[config.mk]
export PLATFORM = asap7
export DESIGN_NAME = parity_check_arbiter
export DESIGN_NICKNAME = d
export VERILOG_FILES = /design/src/rtl/parity_check_arbiter_pkg.sv /design/src/rtl/parity_check_arbiter_odd_parity_checker.sv /design/src/rtl/parity_check_arbiter.sv
export SDC_FILE = /design/constraint.sdc
export NUM_CORES = 1
export LEC_CHECK = 0
export BUFFER_PORTS_ARGS = -buffer_cell BUFx2_ASAP7_75t_R
export CELL_PAD_IN_SITES_DETAIL_PLACEMENT = 2
export CELL_PAD_IN_SITES_GLOBAL_PLACEMENT = 2
export CORE_MARGIN = 1.2
export CORE_UTILIZATION = 31
export CORNER = BC
export DETAILED_ROUTE_END_ITERATION = 10
export PLACE_DENSITY = 0.75
export SYNTH_ARGS = -nofsm -noshare
export SYNTH_HDL_FRONTEND = slang
export SYNTH_HIERARCHICAL = 1
export SYNTH_MINIMUM_KEEP_SIZE = 0
export SYNTH_SLANG_ARGS = --single-unit
[constraint.sdc]
# times in ps, capacitances in fF
create_clock -name clk -period 165 [get_ports clk]
set_input_delay 16.5 -clock clk [delete_from_list [all_inputs] [get_ports clk]]
set_output_delay 16.5 -clock clk [all_outputs]
set_load 2 [all_outputs]
[src/rtl/parity_check_arbiter_pkg.sv]
// Shared types and constants for the two-requester odd-parity checking arbiter.
// The state encoding, requester indices and default widths live here so that RTL and tooling agree.
package parity_check_arbiter_pkg;

    localparam int DEF_DATA_W = 4;
    localparam int DEF_CNT_W  = 8;

    typedef logic [1:0] state_t;

    localparam state_t ST_IDLE   = 2'd0;
    localparam state_t ST_CHECK  = 2'd1;
    localparam state_t ST_RESULT = 2'd2;

    localparam logic SRC_0 = 1'b0;
    localparam logic SRC_1 = 1'b1;

    // One-hot grant {req1, req0}. On a tie the requester that did not win last time is picked.
    function automatic logic [1:0] rr_pick(input logic v0, input logic v1, input logic last);
        logic [1:0] g;
        g = 2'b00;
        if (v0 && v1) begin
            g = (last == SRC_0) ? 2'b10 : 2'b01;
        end else if (v1) begin
            g = 2'b10;
        end else if (v0) begin
            g = 2'b01;
        end
        return g;
    endfunction

endpackage

[src/rtl/parity_check_arbiter_odd_parity_checker.sv]
// Combinational odd-parity checker: error is high when data plus parity holds an even number of ones.
module odd_parity_checker
    import parity_check_arbiter_pkg::*;
#(
    parameter int DATA_W = DEF_DATA_W
) (
    input  logic [DATA_W-1:0] data_in,
    input  logic              parity,
    output logic              error
);

    assign error = ~(^{data_in, parity});

endmodule

[src/rtl/parity_check_arbiter.sv]
// Round-robin arbiter sharing one odd-parity checker between two requesters, with a tagged
// result port and saturating per-requester error counters.
module parity_check_arbiter
    import parity_check_arbiter_pkg::*;
#(
    parameter int DATA_W = DEF_DATA_W,
    parameter int CNT_W  = DEF_CNT_W
) (
    input  logic              clk,
    input  logic              rst_n,

    input  logic              req0_valid,
    input  logic [DATA_W-1:0] req0_data,
    input  logic              req0_parity,
    output logic              req0_ready,

    input  logic              req1_valid,
    input  logic [DATA_W-1:0] req1_data,
    input  logic              req1_parity,
    output logic              req1_ready,

    output logic              res_valid,
    input  logic              res_ready,
    output logic              res_src,
    output logic [DATA_W-1:0] res_data,
    output logic              res_error,

    input  logic              clr_cnt,
    output logic [CNT_W-1:0]  err_cnt0,
    output logic [CNT_W-1:0]  err_cnt1,

    output state_t            dbg_state
);

    localparam logic [CNT_W-1:0] CNT_MAX = '1;

    // Handshakes: a word moves when valid && ready are both high in the same cycle. Requester
    // ready is only ever raised in IDLE, for one requester, and the requester must hold its word
    // until then. The result port holds valid and payload stable until res_ready is seen.

    state_t            state_q, state_d;
    logic              last_grant_q, last_grant_d;
    logic              res_src_q, res_src_d;
    logic [DATA_W-1:0] res_data_q, res_data_d;
    logic              res_par_q, res_par_d;
    logic              res_error_q, res_error_d;
    logic [CNT_W-1:0]  err_cnt0_q, err_cnt0_d;
    logic [CNT_W-1:0]  err_cnt1_q, err_cnt1_d;

    logic [1:0]        grant;
    logic              chk_error;
    logic              res_hs;

    odd_parity_checker #(
        .DATA_W (DATA_W)
    ) u_checker (
        .data_in (res_data_q),
        .parity  (res_par_q),
        .error   (chk_error)
    );

    // Ready is qualified by rst_n so nothing is accepted while reset is held.
    always_comb begin
        grant = 2'b00;
        if (rst_n && (state_q == ST_IDLE)) begin
            grant = rr_pick(req0_valid, req1_valid, last_grant_q);
        end
    end

    assign req0_ready = grant[0];
    assign req1_ready = grant[1];
    assign res_hs     = (state_q == ST_RESULT) && res_ready;

    always_comb begin
        state_d      = state_q;
        last_grant_d = last_grant_q;
        res_src_d    = res_src_q;
        res_data_d   = res_data_q;
        res_par_d    = res_par_q;
        res_error_d  = res_error_q;
        case (state_q)
            ST_IDLE: begin
                if (grant != 2'b00) begin
                    res_src_d    = grant[1] ? SRC_1 : SRC_0;
                    res_data_d   = grant[1] ? req1_data : req0_data;
                    res_par_d    = grant[1] ? req1_parity : req0_parity;
                    last_grant_d = grant[1] ? SRC_1 : SRC_0;
                    state_d      = ST_CHECK;
                end
            end
            ST_CHECK: begin
                res_error_d = chk_error;
                state_d     = ST_RESULT;
            end
            ST_RESULT: begin
                if (res_ready) begin
                    state_d = ST_IDLE;
                end
            end
            default: begin
                state_d = ST_IDLE;
            end
        endcase
    end

    // Clear takes priority over a coincident increment.
    always_comb begin
        err_cnt0_d = err_cnt0_q;
        err_cnt1_d = err_cnt1_q;
        if (clr_cnt) begin
            err_cnt0_d = '0;
            err_cnt1_d = '0;
        end else if (res_hs && res_error_q) begin
            if ((res_src_q == SRC_0) && (err_cnt0_q != CNT_MAX)) begin
                err_cnt0_d = err_cnt0_q + 1'b1;
            end
            if ((res_src_q == SRC_1) && (err_cnt1_q != CNT_MAX)) begin
                err_cnt1_d = err_cnt1_q + 1'b1;
            end
        end
    end

    always_ff @(posedge clk or negedge rst_n) begin
        if (!rst_n) begin
            state_q      <= ST_IDLE;
            last_grant_q <= SRC_1;
            res_src_q    <= SRC_0;
            res_data_q   <= '0;
            res_par_q    <= 1'b0;
            res_error_q  <= 1'b0;
            err_cnt0_q   <= '0;
            err_cnt1_q   <= '0;
        end else begin
            state_q      <= state_d;
            last_grant_q <= last_grant_d;
            res_src_q    <= res_src_d;
            res_data_q   <= res_data_d;
            res_par_q    <= res_par_d;
            res_error_q  <= res_error_d;
            err_cnt0_q   <= err_cnt0_d;
            err_cnt1_q   <= err_cnt1_d;
        end
    end

    assign res_valid = (state_q == ST_RESULT);
    assign res_src   = res_src_q;
    assign res_data  = res_data_q;
    assign res_error = res_error_q;
    assign err_cnt0  = err_cnt0_q;
    assign err_cnt1  = err_cnt1_q;
    assign dbg_state = state_q;

endmodule

==> reports/results.ini <==
[routing]
ant_nets=0
viasPerCell=5.825
route.detailed.drc=0
vias=2027
wl_m2_um=230
drtIter0Drc=74
drt_pass1_iterations=2
wl_m3_um=324
avgRoutedWirePerCell_um=1.787
wl_um=622
dr_wl_m4_um=51

[grt]
overflow=0
grt_pass1_wl_um=985
grt_pass1_vias=2064
track_usage_pct=6.335
grt_max_degree=27

[die]
die_h_um=10.94
die-width_um=10.94
io_pins=43
coreArea_um2=70.96
start_util_pct=31.87
rows=31
fp.dieArea_um2=119.7

[timing]
max_freq_mhz=5689
hold_viol=0
relSlewSlack_pct=81.08
whs_ps=2.354
layout_min_cycle_time_ps=175.8
slew_violations=0
tns_ps=-60.20
setup_viol=14
finClkSkew_ps=3.564
worst_slack_ps=-10.79
tightest_slew_ps=60.54
fin_crit_sh_pct=106.5
rsz0062_at_grt=yes

[flow_run]
max_cap_violations=0

[worst_setup_path]
max_stage_delay_ps=48
worstPathMaxFanout=3
critPathLaunchType=register
crit_path_end_kind=register
cpMostUsedCell=BUFx3
slowest_stage=DFFASRHQNx1
arrival_ps=202
criticalPathCategory=reg2reg
worstPathRequired_ps=191
reg2reg_slack_ps=-11
crit_chain=BUFx3 -> INVx4 -> OR5x1 -> BUFx3 -> OR3x1 -> AOI21x1

[finish]
drive_above_1_share_pct=45.10
area_growth_syn_to_layout_pct=48.55
instances_no_fill=348
mostFrequentLayoutCells=BUFx2, BUFx3, DFFASRHQNx1, TIEHIx1, INVx1
nets=303
n_antenna_cell=0
final_common_cell=BUFx2

[clocking]
worstSkewPairLatency_ps=39
clock-sinks=26
clockBufferDepth=2
numCtsBuffers=3
h-tree-depth=1
tritoncts=done
cts-root-buf=BUFx2
clk_pin_slew_ps=36

[power_and_ir_drop]
p_switching_uw=363.1
ir_drop_mv=6.546
p_seq_share_pct=29.5
powerDensity_mw_per_mm2=27760
p_sw_share_pct=38.94
power_leakage_uw=0.01867
internal-power_uw=569.5
p_comb_share_pct=58.8
power_uw=932.6
power_frac_clock_pct=11.6

[placement]
io_buffers=42
dp_hpwl_um=460.8
dp_cells=318
dpl_worst_slack_ps=-5.037
gp_congestion=0.5417

[yosys]
synth_seq_area_share_pct=43.58
async_flop_share_pct=100.0
syn_inst=168
yosys.area.top_type=DFFASRHQNx1
yosysWarnings=33
yosysTopAreaCellShare_pct=43.58
synth_cell_type_count=28
synth_ff_type=DFFASRHQNx1
synth_area_um2=22.61
ys_ff_latch=26
syn_avg_cell_area_um2=0.1346
yosys-top-cells-area=DFFASRHQNx1, NOR2x1, INVx1

[status]
status=complete, but fails checks
violations=setup timing

[hold_path]
hp-class=in2reg

## critical path, delay by kind of cell (launching register included)
| kind | cells | cell delay (ps) |
|---|---|---|
| AO/OA/AOI/OAI | 1 | 9 |
| AND/OR/NAND/NOR | 2 | 62 |
| flip-flops | 1 | 48 |
| buffers and inverters | 3 | 43 |
## synthesized netlist by cell type, types with 3 or more instances
cell type / instances
INVx1: 27
DFFASRHQNx1: 26
NOR2x1: 15
AND3x1: 12
AO21x1: 12
OR3x1: 12
OR4x1: 9
OAI21x1: 6
AND5x1: 5
OA22x2: 5
OR5x1: 5
BUFx2: 4
BUFx3: 4
NAND2x1: 4
OR2x2: 3
XNOR2x1: 3
## sequential cells by signal (all words and copies together), names as in the netlist
| signal | cells |
|---|---|
| err_cnt0 | 8 |
| err_cnt1 | 8 |
| res_data | 4 |
| dbg_state | 2 |
| last_grant_q | 1 |
| res_error | 1 |
| res_par_q | 1 |
| res_src | 1 |
## final timing paths
path / to / cells after the start / start
setup / recovery: err_cnt1[7]$_DFFE_PN0P_ / 6 / dbg_state[0]$_DFFE_PN0P_
min in group asynchronous: err_cnt0[4]$_DFFE_PN0P_ / 3 / rst_n
hold / removal: res_data[2]$_DFFE_PN0P_ / 3 / req0_data[2]
setup reg to reg: err_cnt1[7]$_DFFE_PN0P_ / 6 / dbg_state[0]$_DFFE_PN0P_
max in group asynchronous: last_grant_q$_DFFE_PN1P_ / 3 / rst_n
hold reg to reg: err_cnt0[7]$_DFFE_PN0P_ / 1 / err_cnt0[7]$_DFFE_PN0P_
## power groups by stage
stage	combinational [uW]	clock [uW]	sequential, uW
final	549	108	276
after CTS	498	110	274
after global placement	436	0	288
after detailed placement	440	0	289
after floorplan	304	0	290
after global routing	575	116	279
## cell type report
class / count / area [um2]
Tap cell: 62 / 1.808
Tie cell: 26 / 1.137
Sequential cell: 26 / 9.856
Clock buffer: 3 / 0.2187
Fill cell: 494 / 37.37
Clock inverter: 1 / 0.07290
Multi-Input combinational cell: 102 / 11.08
Timing Repair Buffer: 98 / 7.961
Inverter: 30 / 1.458
## cells by family after synthesis
group,after synthesis,synth area share (%)
other,1,0.1934
buffers and inverters,39,9.607
and+or+nand+nor,68,28.24
AOI/OAI and AO/OA,30,15.28
DFF,26,43.58
xor gates and xnor gates,4,3.095
## through the flow
step | instance area (um2) | util (%)
finish | 33.59 | 47.34
global placement | 30.73 | 43.31
detailed placement | 30.73 | 43.31
CTS | 32.63 | 45.98
floorplan | 23.97 | -
global route | 33.59 | 47.34
## routing by layer
metal / part of all wire (%) / vias to the layer above / track usage (%)
M7: 0 / - / 0
M1: - / 779 / -
M3: 52 / 110 / 14.04
M5: 2.6 / 0 / 1.679
M2: 37 / 1120 / 12.53
M6: 0 / 0 / 0
M4: 8.2 / 18 / 2.249
## what timing repair did
item                                    in CTS  in global routing
gates resized for setup                      2                  7
endpoints found under the setup margin      13                 26
hold buffers                                10                  3
setup buffers                                6                  7
pin swaps                                   17                 13
hold endpoints to repair                    34                  3
(Power assumes the default switching activity.)
